$ cat config.mk
export PLATFORM = asap7
export DESIGN_NAME = alu_pipe
export DESIGN_NICKNAME = d
export VERILOG_FILES = /design/src/rtl/alu_pipe.sv
export SDC_FILE = /design/constraint.sdc
export NUM_CORES = 1
export LEC_CHECK = 0
export ABC_AREA = 1
export BUFFER_PORTS_ARGS = -buffer_cell BUFx2_ASAP7_75t_R
export CORE_UTILIZATION = 30
export CORNER = WC
export DETAILED_ROUTE_END_ITERATION = 10
export PLACE_DENSITY = 0.49
export SLEW_MARGIN = 10
export SYNTH_ARGS = -nofsm -noshare
export SYNTH_HDL_FRONTEND = slang
export SYNTH_SLANG_ARGS = --single-unit
$ cat constraint.sdc
# times in ps, capacitances in fF
create_clock -name clk -period 990 [get_ports clk]
set_clock_uncertainty 10 [all_clocks]
set_input_delay 297 -clock clk [delete_from_list [all_inputs] [get_ports clk]]
set_output_delay 297 -clock clk [all_outputs]
set_load 1 [all_outputs]
$ cat src/rtl/alu_pipe.sv
// ---------------------------------------------------------------------------
// alu_pipe -- two-stage pipelined ALU with valid/ready handshakes
//
// Stage 1 captures an operand bundle when it is accepted. Stage 2 computes
// the operation from the stage-1 bundle and holds the result and flags until
// downstream takes them. Back-pressure is complete: nothing is dropped,
// duplicated or bubbled. One operation per cycle is sustained while
// downstream is ready.
//
// Parameters
//   WIDTH      operand/result width in bits (4..32, default 8)
//
// Build option
//   ALU_PIPE_SHIFT_EN  when defined, opCodes C/D/E are SHL/SHR/ASR by one bit.
//                      When undefined they are treated as reserved opCodes.
//
// Ports
//   clk        clock, all state changes on the rising edge
//   rst_n      synchronous active-low reset
//   inValid    operand bundle valid
//   inReady    block accepts a bundle this cycle
//   opA, opB   operands
//   opCode     operation select:
//                0 ADD  1 ADC  2 SUB  3 SBC  4 INC  5 DEC  6 NEG  7 PASSB
//                8 AND  9 OR   A XOR  B NOTB C SHL  D SHR  E ASR  F reserved
//   outValid   result bundle valid
//   outReady   downstream accepts the result
//   result     operation result
//   v, c, n, z overflow, carry, negative and zero flags of the current result
//   illegalOp  current result came from an unimplemented opCode
// ---------------------------------------------------------------------------
module alu_pipe #(
    parameter int WIDTH = 8
) (
    input  logic             clk,
    input  logic             rst_n,
    input  logic             inValid,
    output logic             inReady,
    input  logic [WIDTH-1:0] opA,
    input  logic [WIDTH-1:0] opB,
    input  logic [3:0]       opCode,
    output logic             outValid,
    input  logic             outReady,
    output logic [WIDTH-1:0] result,
    output logic             v,
    output logic             c,
    output logic             n,
    output logic             z,
    output logic             illegalOp
);

    localparam logic [3:0] OP_ADD   = 4'h0;
    localparam logic [3:0] OP_ADC   = 4'h1;
    localparam logic [3:0] OP_SUB   = 4'h2;
    localparam logic [3:0] OP_SBC   = 4'h3;
    localparam logic [3:0] OP_INC   = 4'h4;
    localparam logic [3:0] OP_DEC   = 4'h5;
    localparam logic [3:0] OP_NEG   = 4'h6;
    localparam logic [3:0] OP_PASSB = 4'h7;
    localparam logic [3:0] OP_AND   = 4'h8;
    localparam logic [3:0] OP_OR    = 4'h9;
    localparam logic [3:0] OP_XOR   = 4'hA;
    localparam logic [3:0] OP_NOTB  = 4'hB;
`ifdef ALU_PIPE_SHIFT_EN
    localparam logic [3:0] OP_SHL   = 4'hC;
    localparam logic [3:0] OP_SHR   = 4'hD;
    localparam logic [3:0] OP_ASR   = 4'hE;
`endif

    typedef struct packed {
        logic [WIDTH-1:0] res;
        logic             v;
        logic             c;
        logic             ill;
    } aluRes_t;

    // Every arithmetic op is a single adder pass a + b + cin; the callers
    // pre-invert b or force a/cin to build SUB, DEC, NEG and friends.
    function automatic aluRes_t addOp(input logic [WIDTH-1:0] a,
                                      input logic [WIDTH-1:0] b,
                                      input logic             cin);
        aluRes_t    r;
        logic [WIDTH:0] sum;
        logic       carryIntoMsb;
        sum          = {1'b0, a} + {1'b0, b} + {{WIDTH{1'b0}}, cin};
        // The MSB sum bit is a^b^carryIn, so the carry into the MSB falls out
        // of the operand and sum MSBs without a second adder.
        carryIntoMsb = a[WIDTH-1] ^ b[WIDTH-1] ^ sum[WIDTH-1];
        r.res        = sum[WIDTH-1:0];
        r.c          = sum[WIDTH];
        r.v          = carryIntoMsb ^ sum[WIDTH];
        r.ill        = 1'b0;
        return r;
    endfunction

    function automatic aluRes_t logicOp(input logic [WIDTH-1:0] res);
        aluRes_t r;
        r.res = res;
        r.v   = 1'b0;
        r.c   = 1'b0;
        r.ill = 1'b0;
        return r;
    endfunction

`ifdef ALU_PIPE_SHIFT_EN
    function automatic aluRes_t shiftOp(input logic [WIDTH-1:0] res,
                                        input logic             cout);
        aluRes_t r;
        r.res = res;
        r.v   = 1'b0;
        r.c   = cout;
        r.ill = 1'b0;
        return r;
    endfunction
`endif

    function automatic aluRes_t aluCompute(input logic [3:0]       op,
                                           input logic [WIDTH-1:0] a,
                                           input logic [WIDTH-1:0] b,
                                           input logic             cf);
        aluRes_t r;
`ifdef ALU_PIPE_SHIFT_EN
        logic signed [WIDTH-1:0] aSigned;
        aSigned = $signed(a);
`endif
        r.res = '0;
        r.v   = 1'b0;
        r.c   = 1'b0;
        r.ill = 1'b1;
        case (op)
            OP_ADD:   r = addOp(a, b, 1'b0);
            OP_ADC:   r = addOp(a, b, cf);
            OP_SUB:   r = addOp(a, ~b, 1'b1);
            OP_SBC:   r = addOp(a, ~b, cf);
            OP_INC:   r = addOp(a, '0, 1'b1);
            OP_DEC:   r = addOp(a, '1, 1'b0);
            OP_NEG:   r = addOp('0, ~b, 1'b1);
            OP_PASSB: r = logicOp(b);
            OP_AND:   r = logicOp(a & b);
            OP_OR:    r = logicOp(a | b);
            OP_XOR:   r = logicOp(a ^ b);
            OP_NOTB:  r = logicOp(~b);
`ifdef ALU_PIPE_SHIFT_EN
            OP_SHL:   r = shiftOp({a[WIDTH-2:0], 1'b0}, a[WIDTH-1]);
            OP_SHR:   r = shiftOp({1'b0, a[WIDTH-1:1]}, a[0]);
            OP_ASR:   r = shiftOp(aSigned >>> 1, a[0]);
`endif
            // Reserved opCodes keep the all-zero, illegal defaults above
            default:  ;
        endcase
        return r;
    endfunction

    logic             vld_p1;
    logic [WIDTH-1:0] opA_p1;
    logic [WIDTH-1:0] opB_p1;
    logic [3:0]       opCode_p1;

    logic             vld_p2;
    logic [WIDTH-1:0] result_p2;
    logic             carryFlag;

    logic             accept;
    logic             s2Load;
    aluRes_t          aluNext;

    assign s2Load   = vld_p1 && (!vld_p2 || outReady);
    assign inReady  = !vld_p1 || s2Load;
    assign accept   = inValid && inReady;
    assign outValid = vld_p2;
    assign result   = result_p2;

    // ---- Stage 1: operand capture on acceptance ----
    always_ff @(posedge clk) begin
        if (!rst_n) begin
            vld_p1 <= 1'b0;
        end else if (accept) begin
            vld_p1 <= 1'b1;
        end else if (s2Load) begin
            vld_p1 <= 1'b0;
        end
    end

    always_ff @(posedge clk) begin
        if (accept) begin
            opA_p1    <= opA;
            opB_p1    <= opB;
            opCode_p1 <= opCode;
        end
    end

    // ---- Stage 2: compute and hold result/flags until transferred ----
    always_comb begin
        aluNext = aluCompute(opCode_p1, opA_p1, opB_p1, carryFlag);
    end

    // carryFlag follows the carry of each op entering stage 2; ops enter in
    // acceptance order, so ADC/SBC always see their predecessor's carry.
    always_ff @(posedge clk) begin
        if (!rst_n) begin
            vld_p2    <= 1'b0;
            result_p2 <= '0;
            v         <= 1'b0;
            c         <= 1'b0;
            n         <= 1'b0;
            z         <= 1'b0;
            illegalOp <= 1'b0;
            carryFlag <= 1'b0;
        end else if (s2Load) begin
            vld_p2    <= 1'b1;
            result_p2 <= aluNext.res;
            v         <= aluNext.v;
            c         <= aluNext.c;
            n         <= aluNext.res[WIDTH-1];
            z         <= ~|aluNext.res;
            illegalOp <= aluNext.ill;
            carryFlag <= aluNext.c;
        end else if (vld_p2 && outReady) begin
            vld_p2    <= 1'b0;
        end
    end

endmodule

==> impl_metrics.csv, run 1 <==
group,metric,value,unit
grt,m2_usage,15.1,%
grt,grt_start_max_net_pins,35,
pwr,power.leakage,720,nW
worst_setup_path,path_common_cell,"INVx1",
worst_setup_path,cp_num_buf_inv,3,
floorplan,die_x,16.8,um
timing,fmax,1150,MHz
worst_setup_path,worst_r2r_path_depth,14,
floorplan,top_level_ports,39,
timing,setup_viol,0,
timing,hold_viol,0,
min_path,worstHoldStart,"result[4]$_SDFFE_PN0P_",
synth,syn-cell-area,65.6,um^2
finish,drive_gt1_share,23.3,%
clock_tree,numCtsBuffers,5,
clock_tree,clock-sinks,34,
clock_tree,cts_tree,"built",
floorplan,initial_core_util,30.5,%
synth,avgSynthCellArea,0.110,um^2
clock_tree,root_buffer,"BUFx4",
worst_setup_path,start_kind,"flip-flop",
routing,vias,4540,
finish,areaGrowthSynthToFinish,6.71,%
placement,gp_congestion,0.573,
timing,rsz0062_at_grt,"false",
clock_tree,post-cts-setup-buffers,0,
worst_setup_path,cp-startpoint,"opA_p1[0]$_DFFE_PP_",
worst_setup_path,crit_slowest_cell,"FAx1",
timing,worst_pin_slew,226,ps
synth,seq_area_frac_synth,15.1,%
routing,detail_route.wirelength,1350,um
pwr,power_density,2230,nW/um^2
placement,dp_slack,123,ps
clock_tree,clkLatencyLatePin,81,ps
grt,use_m4,1.72,%
grt,grt_pass1_vias,4265,
min_path,whs_path_depth,2,
floorplan,core_area,215,um^2
synth,synthCells,595,
grt,grt-busiest-layer,"M2",
finish,fin_util,32.6,%
routing,drc,0,
status,status,"finished, final reports clean",
clock_tree,htreeDepth,2,
worst_setup_path,cp_data_arrival_time,937,ps
synth,yosys_warnings,1,
timing,slew_violations,0,
routing,avgViaCountPerCell,6.28,
worst_setup_path,crit_type,"flip-flop to flip-flop",
grt,grt_pass1_wl,2140,um
worst_setup_path,crit_chain,"INVx1 -> NAND2x1 -> INVx1 -> FAx1 -> FAx1 -> NAND3x1 -> NOR2x1 -> AND3x1 -> INVx1 -> XOR2x2 -> OAI21x1 -> NOR3x1 -> NAND2x1 -> AOI21x1",
timing,setup_ws,118,ps
floorplan,die_y,16.8,um
timing,post-route-period-util,88.1,%
min_path,hp-class,"flip-flop to flip-flop",
job,cap_violations,0,
clock_tree,postCtsResizedCells,0,
grt,grt_overflow_total,0,
routing,firstDrtPassIters,2,
timing,tns,0,ps
worst_setup_path,cp_max_fo,10,
clock_tree,cts_buffer_depth,2,
synth,synth_seq_cells,34,
grt,gr-usage-all-layers,5.90,%
worst_setup_path,end_kind,"flip-flop",
clock_tree,cts.clk_slew.worst_paths,34,ps
timing,layout_min_cycle_time,872,ps
worst_setup_path,cp.required,1055,ps
synth,ys_async_sr_fraction,0,%
routing,ant_nets,0,
floorplan,dieArea,282,um^2
timing,relSlewSlack,29.5,%
finish,final_nets,642,
finish,n_antenna_cell,0,
routing,drt-wirelength-per-cell,1.86,um
grt,grt_util_m3,11.0,%
floorplan,core.rowCount,54,
worst_setup_path,rr_startpoint,"opA_p1[0]$_DFFE_PP_",
synth,synth_nets,622,
placement,numPortBuffers,38,
clock_tree,postCtsHoldBufs,0,
routing,drtIter0Drc,65,
synth,synthFlopType,"DFFHQNx1",
worst_setup_path,worstSetupPathDepth,14,
worst_setup_path,cp_top_family,"simple AND/OR/NAND/NOR gates",
synth,ys_types,36,
placement,dp_hpwl,1170,um
pwr,max-vdd-ir-drop,504,uV
worst_setup_path,critPathMaxStageDelay,179,ps
cells in the final DEF (no fill, tap or decap), drive strengths merged, types with 17 or more instances in the layout:
cell and n:
AND2 17, AO21 36, AOI21 34, BUF 48, DFFHQN 34, INV 72
NAND2 103, NAND3 23, NOR2 112, OA21 21, OAI21 31, XOR2 23
worst reg2reg max path: cells and delay by family (launching register included):
family,cells,stage delay (ps)
DFF,1,144
adders and majority gates,2,232
buffers and inverters,3,101
xor gates and xnor gates,1,45
and+or+nand+nor,6,296
AOI/OAI and AO/OA,2,38
layer usage:
layer	vias up	wire length (um)
M7	-	0
M3	163	605
M2	2443	631
M4	14	89
M6	0	0
M1	1920	-
M5	0	18
cell usage after synthesis, types with 3 or more instances:
master    count  area, um^2
BUFx6f        6       0.875
AOI21x1      34        3.97
NOR2x1      109        9.54
XOR2x2       21        3.37
AND2x2       16        1.40
OA21x2       21        2.14
BUFx2        13       0.948
INVx1        62        2.71
OAI21x1      31        3.62
AOI22x1       8        1.17
NAND2x1      96        8.40
AO21x1       36        3.15
DFFHQNx1     34        9.91
NAND2x2       7        1.02
AND3x1       11       0.962
INVx2         8       0.467
XNOR2x2       9        1.44
NOR2x2        3       0.437
BUFx3         7       0.612
FAx1          3       0.612
NAND3x1      22        3.53
MAJx2         3       0.394
OR3x1         4       0.350
NOR3x1       13        2.08
power by group:
part / leakage, nW / total, W / switching, W / internal (W)
clock network: 16.7 / 0.0000244 / 0.0000107 / 0.0000137
registers: 99.4 / 0.0000426 / 0.00000704 / 0.0000354
logic: 603 / 0.0000891 / 0.0000525 / 0.0000360
state kept, by name, indices dropped and copies added, names as in the netlist:
register / cells
c: 1
illegalOp: 1
n: 1
opA_p1: 8
opB_p1: 8
opCode_p1: 4
outValid: 1
result: 7
v: 1
vld_p1: 1
z: 1
path summary, 6_finish.rpt:
check / endpoint / slack, ps
worst max-delay path: z$_SDFFE_PN0P_ / 118
worst min-delay path: result[4]$_SDFFE_PN0P_ / 89
worst max register to register: z$_SDFFE_PN0P_ / 118
worst min register to register: result[4]$_SDFFE_PN0P_ / 89
kinds of logic after synthesis:
kind of cell	synth area share, %
AND/OR/NAND/NOR	43.2
AO/OA/AOI/OAI	22.9
buffers and inverters	9.13
flip-flops	15.1
XOR/XNOR	8.13
adder cells (fa/ha/maj)	1.53
area by class of cell:
class,count,area (um^2)
Timing Repair Buffer,41,3.00
Fill cell,1081,145
Inverter,72,3.32
Tap cell,108,3.15
Clock buffer,7,0.919
Multi-Input combinational cell,461,49.7
Sequential cell,34,9.91
through the flow:
step / instances / hold slack [ps] / area (um^2) / power, W
floorplan: 595 / 85.2 / 65.6 / 0.000125
CTS: 723 / 89.8 / 70.0 / 0.000158
global placement: 716 / 89.3 / 69.1 / 0.000133
global route: 723 / 95.4 / 70.0 / 0.000163
detailed placement: 716 / 88.9 / 69.1 / 0.000133
finish: 723 / 88.6 / 70.0 / 0.000156
(Power assumes the default switching activity.)
==> inputs of run 2 (changes only) <==
==> constraint.sdc (replaced) <==
# times in ps, capacitances in fF
create_clock -name clk -period 990 [get_ports clk]
set_clock_uncertainty 10 [all_clocks]
set_input_delay 148.5 -clock clk [delete_from_list [all_inputs] [get_ports clk]]
set_output_delay 148.5 -clock clk [all_outputs]
set_load 1 [all_outputs]
==> run 2 against run 1 <==
  * Worst hold slack got worse by 3.9 ps
  * Combinational power is essentially flat
  * Maximum frequency is 0.18% higher
  * First-iteration DRC count up 37%
  * Total power is essentially flat
  * Worst setup slack better by 1.5 ps
  * Design area decreased by 0.12%
  * Non-clock buffer count shrank 1
  * Routed wire length is 1.2% lower
  * Critical path type unchanged
==> impl_metrics.csv, run 2 (same netlist as run 1, synthesis figures left out) <==
group,metric,value,unit
clock_tree,clock-sinks,34,
clock_tree,cts_buffer_depth,2,
pwr,power_frac_seq,27.3,%
clock_tree,clkLatencyLatePin,82,ps
min_path,hp-class,"input pin to flip-flop",
worst_setup_path,cp_num_buf_inv,3,
worst_setup_path,cp_data_arrival_time,937,ps
finish,final_nets,641,
timing,hold_viol,0,
placement,gp_congestion,0.579,
clock_tree,cts_tree,"built",
job,cap_violations,0,
finish,n_antenna_cell,0,
clock_tree,postCtsHoldBufs,0,
worst_setup_path,crit_slowest_cell,"FAx1",
pwr,power.leakage,718,nW
finish,register_area,9.91,um^2
floorplan,core.rowCount,54,
finish,drive_gt1_share,23.1,%
clock_tree,htreeDepth,2,
worst_setup_path,path_common_cell,"INVx1",
pwr,internal_power,0.0000852,W
clock_tree,cts.clk_slew.worst_paths,33,ps
pwr,power_density,2230,nW/um^2
pwr,max-vdd-ir-drop,500,uV
routing,drt-wirelength-per-cell,1.84,um
pwr,p_comb_share,57.1,%
finish,nFillCells,1102,
floorplan,core_area,215,um^2
routing,drtIter0Drc,89,
grt,grt_start_max_net_pins,33,
grt,grt_overflow_total,0,
pwr,p_clk_share,15.6,%
timing,fmax,1150,MHz
timing,worst_pin_slew,233,ps
status,status,"finished, final reports clean",
grt,grt_pass1_vias,4166,
routing,drc,0,
timing,post-route-period-util,87.9,%
grt,gr-usage-all-layers,5.78,%
worst_setup_path,cp.required,1056,ps
finish,areaGrowthSynthToFinish,6.58,%
pwr,p_sw,0.0000701,W
timing,slew_violations,0,
worst_setup_path,end_kind,"flip-flop",
placement,dp_hpwl,1150,um
finish,multi_input_area,49.7,um^2
timing,rsz0062_at_grt,"false",
timing,relSlewSlack,27.1,%
timing,setup_viol,0,
routing,ant_nets,0,
routing,detail_route.wirelength,1330,um
worst_setup_path,start_kind,"flip-flop",
finish,final_cell_mix,"NOR2x1 (109), NAND2x1 (96), INVx1 (62), BUFx2 (40), AO21x1 (36)",
clock_tree,post-cts-setup-buffers,0,
worst_setup_path,cp_max_fo,10,
clock_tree,postCtsResizedCells,0,
worst_setup_path,cp_top_family,"simple AND/OR/NAND/NOR gates",
finish,final_common_cell,"NOR2x1",
floorplan,dieArea,282,um^2
worst_setup_path,critPathMaxStageDelay,179,ps
clock_tree,numCtsBuffers,5,
placement,numPortBuffers,38,
routing,avgViaCountPerCell,6.23,
finish,fin_util,32.5,%
worst_setup_path,crit_type,"flip-flop to flip-flop",
timing,tns,0,ps
pwr,swShare,44.9,%
floorplan,die_x,16.8,um
routing,vias,4496,
grt,grt_pass1_wl,2090,um
clock_tree,root_buffer,"BUFx4",
timing,layout_min_cycle_time,871,ps
floorplan,top_level_ports,39,
floorplan,die_y,16.8,um
floorplan,initial_core_util,30.5,%
worst_setup_path,crit_chain,"INVx1 -> NAND2x1 -> INVx1 -> FAx1 -> FAx1 -> NAND3x1 -> NOR2x1 -> AND3x1 -> INVx1 -> XOR2x2 -> OAI21x1 -> NOR3x1 -> NAND2x1 -> AOI21x1",
routing,firstDrtPassIters,4,
==> run 2: changes by cell type in the layout (fill, tap and decap cells not counted), sizes merged <==
| cell | before | now |
|---|---|---|
| BUF | 48 | 47 |
==> run 2: power groups by stage <==
| stage | clock network, W | logic, W | registers (W) |
|---|---|---|---|
| floorplan | 0 | 0.0000868 | 0.0000382 |
| global placement | 0 | 0.0000889 | 0.0000436 |
| detailed placement | 0 | 0.0000895 | 0.0000437 |
| CTS | 0.0000252 | 0.0000896 | 0.0000426 |
| global route | 0.0000264 | 0.0000939 | 0.0000430 |
| finish | 0.0000244 | 0.0000890 | 0.0000426 |
==> run 2: layout make-up <==
cell class,instances,area share (%)
Sequential cell,34,14.2
Inverter,72,4.75
Timing Repair Buffer,40,4.17
Multi-Input combinational cell,461,71.1
Clock buffer,7,1.31
Tap cell,108,4.50
==> run 2: metrics by stage <==
stage          hold slack (ps)  instances  power (W)  setup slack [ps]  cell area (um^2)
2_1_floorplan             85.2        595   0.000125               248              65.6
3_3_place_gp              89.3        715   0.000133               138              69.0
3_5_place_dp              88.6        715   0.000133               123              69.0
4_1_cts                   81.8        722   0.000157               117              69.9
5_1_grt                   78.0        722   0.000163              81.6              69.9
6_report                  84.7        722   0.000156               119              69.9
==> run 2: worst paths after layout <==
path | startpoint | slack [ps] | cells after the start | to
worst min register to register | result[4]$_SDFFE_PN0P_ | 89 | 2 | result[4]$_SDFFE_PN0P_
worst max register to register | opA_p1[0]$_DFFE_PP_ | 119 | 14 | z$_SDFFE_PN0P_
worst min-delay path | opB[2] | 85 | 2 | opB_p1[2]$_DFFE_PP_
worst max-delay path | opA_p1[0]$_DFFE_PP_ | 119 | 14 | z$_SDFFE_PN0P_
==> run 2: routing by layer <==
metal / GRT usage (%) / wire length (um) / vias to the layer above
M1: - / - / 1919
M2: 14.9 / 636 / 2408
M3: 10.7 / 594 / 155
M4: 1.64 / 84 / 14
M5: 0.922 / 13 / 0
M6: 0 / 0 / 0
M7: 0 / 0 / -
==> inputs of run 3 (changes only) <==
- CORE_MARGIN: not set -> 2.5
==> run 3 against run 2 <==
  * Die area up 39%
  * Worst hold slack worse by 0.43 ps
  * Flip-flop and latch count stayed put
  * Design area decreased by 0.31%
  * Largest power group unchanged
  * Register-to-register slack better by 4 ps
  * Critical endpoint unchanged
  * Sequential share of layout area about the same
  * Via count increased by 1.6%
==> impl_metrics.csv, run 3 (same netlist as run 1, synthesis figures left out) <==
group,metric,value,unit
status,status,"finished, final reports clean",
timing,rsz0062_at_grt,"false",
pwr,power.leakage,712,nW
grt,grt_overflow_total,0,
clock_tree,post-cts-setup-buffers,0,
worst_setup_path,cp_data_arrival_time,934,ps
worst_setup_path,crit_slowest_cell,"FAx1",
routing,firstDrtPassIters,2,
finish,fin_area,69.7,um^2
floorplan,initial_core_util,30.5,%
grt,grt_pass1_wl,2210,um
grt,gr-usage-all-layers,4.40,%
finish,multi_input_area,49.7,um^2
worst_setup_path,end_kind,"flip-flop",
job,cap_violations,0,
grt,grt_start_max_net_pins,24,
pwr,power_density,2170,nW/um^2
floorplan,dieArea,392,um^2
clock_tree,cts.clk_slew.worst_paths,34,ps
placement,placed_cell_area,69.0,um^2
min_path,hp-class,"input pin to flip-flop",
routing,ant_nets,0,
timing,setup_ws,124,ps
floorplan,core.rowCount,54,
clock_tree,clock-sinks,34,
worst_setup_path,crit_type,"flip-flop to flip-flop",
routing,detail_route.wirelength,1400,um
timing,fmax,1150,MHz
routing,route.m4.wl,129,um
routing,drt-wirelength-per-cell,1.94,um
routing,drc,0,
clock_tree,root_buffer,"BUFx4",
worst_setup_path,cp_max_fo,10,
routing,vias,4567,
placement,gp_congestion,0.576,
routing,wirelength_m2,643,um
clock_tree,postCtsHoldBufs,0,
worst_setup_path,crit_chain,"INVx1 -> NAND2x1 -> INVx1 -> FAx1 -> FAx1 -> NAND3x1 -> NOR2x1 -> AND3x1 -> INVx1 -> XOR2x2 -> OAI21x1 -> NOR3x1 -> NAND2x1 -> AOI21x1",
placement,numPortBuffers,38,
timing,relSlewSlack,28.9,%
finish,nFillCells,1109,
clock_tree,cts_buffer_depth,2,
timing,slew_violations,0,
floorplan,top_level_ports,39,
finish,drive_gt1_share,23.1,%
timing,post-route-period-util,87.5,%
finish,areaGrowthSynthToFinish,6.24,%
clock_tree,cts_tree,"built",
worst_setup_path,cp.required,1058,ps
floorplan,die_x,19.8,um
timing,tns,0,ps
finish,final_common_cell,"NOR2x1",
finish,n_antenna_cell,0,
worst_setup_path,critPathMaxStageDelay,176,ps
clock_tree,postCtsResizedCells,0,
clock_tree,htreeDepth,2,
floorplan,core_area,215,um^2
timing,layout_min_cycle_time,866,ps
timing,worst_pin_slew,228,ps
routing,route.m3.wl,608,um
floorplan,die_y,19.8,um
timing,setup_viol,0,
worst_setup_path,start_kind,"flip-flop",
timing,hold_viol,0,
placement,dp_slack,128,ps
worst_setup_path,path_common_cell,"INVx1",
finish,final_nets,641,
clock_tree,clkLatencyLatePin,83,ps
routing,drtIter0Drc,53,
finish,final_cell_mix,"NOR2x1 (109), NAND2x1 (96), INVx1 (62), BUFx2 (40), AO21x1 (36)",
routing,avgViaCountPerCell,6.33,
clock_tree,numCtsBuffers,5,
grt,grt_pass1_vias,4245,
placement,dp_hpwl,1210,um
finish,register_area,9.91,um^2
pwr,max-vdd-ir-drop,494,uV
[run 3: cell types whose count changed in the layout (fill, tap and decap cells not counted)]
cell,previous run,this run
INVx3,2,3
BUFx10,2,0
BUFx4f,0,1
[run 3: worst max-delay path, delay by kind of cell (launching register included)]
family / cells / cell delay, ps
AND/OR/NAND/NOR: 6 / 291
adder cells (fa/ha/maj): 2 / 230
flip-flops: 1 / 144
buffers and inverters: 3 / 100
XOR/XNOR: 1 / 45
AO/OA/AOI/OAI: 2 / 37
[run 3: path summary, 6_finish.rpt]
path	start	endpoint	slack, ps	cells after the start
max	opA_p1[0]$_DFFE_PP_	z$_SDFFE_PN0P_	124	14
min	opB[1]	opB_p1[1]$_DFFE_PP_	84	2
max reg2reg	opA_p1[0]$_DFFE_PP_	z$_SDFFE_PN0P_	124	14
min reg2reg	result[2]$_SDFFE_PN0P_	result[2]$_SDFFE_PN0P_	90	2
[run 3: through the flow]
stage	power, W	util [%]	hold slack (ps)	cells
floorplan	0.000125	-	85.2	595
global route	0.000159	32.4	78.5	722
detailed placement	0.000133	32.1	89.0	715
finish	0.000151	32.4	84.2	722
global placement	0.000133	32.1	89.3	715
CTS	0.000153	32.4	81.7	722
[run 3: final cells by class]
type	count	share of cell area, %
clock buffer	6	0.899
clock inverter	1	0.105
inverter	72	4.77
multi-input combinational	461	71.3
sequential	34	14.2
tap	108	4.52
timing repair buffer	40	4.18
[run 3: report_power, final]
part	switching, W	internal, W	leakage, nW
sequential	0.00000704	0.0000354	99.4
clock	0.0000109	0.00000890	11.2
combinational	0.0000525	0.0000360	602
[run 3: metal layers]
| layer | vias to the layer above | GRT usage [%] | share of wire, % |
|---|---|---|---|
| M2 | 2484 | 11.1 | 46 |
| M7 | - | 0 | 0 |
| M6 | 0 | 0 | 0 |
| M1 | 1920 | - | - |
| M5 | 0 | 0.686 | 1.4 |
| M4 | 12 | 1.89 | 9.2 |
| M3 | 151 | 7.81 | 43 |
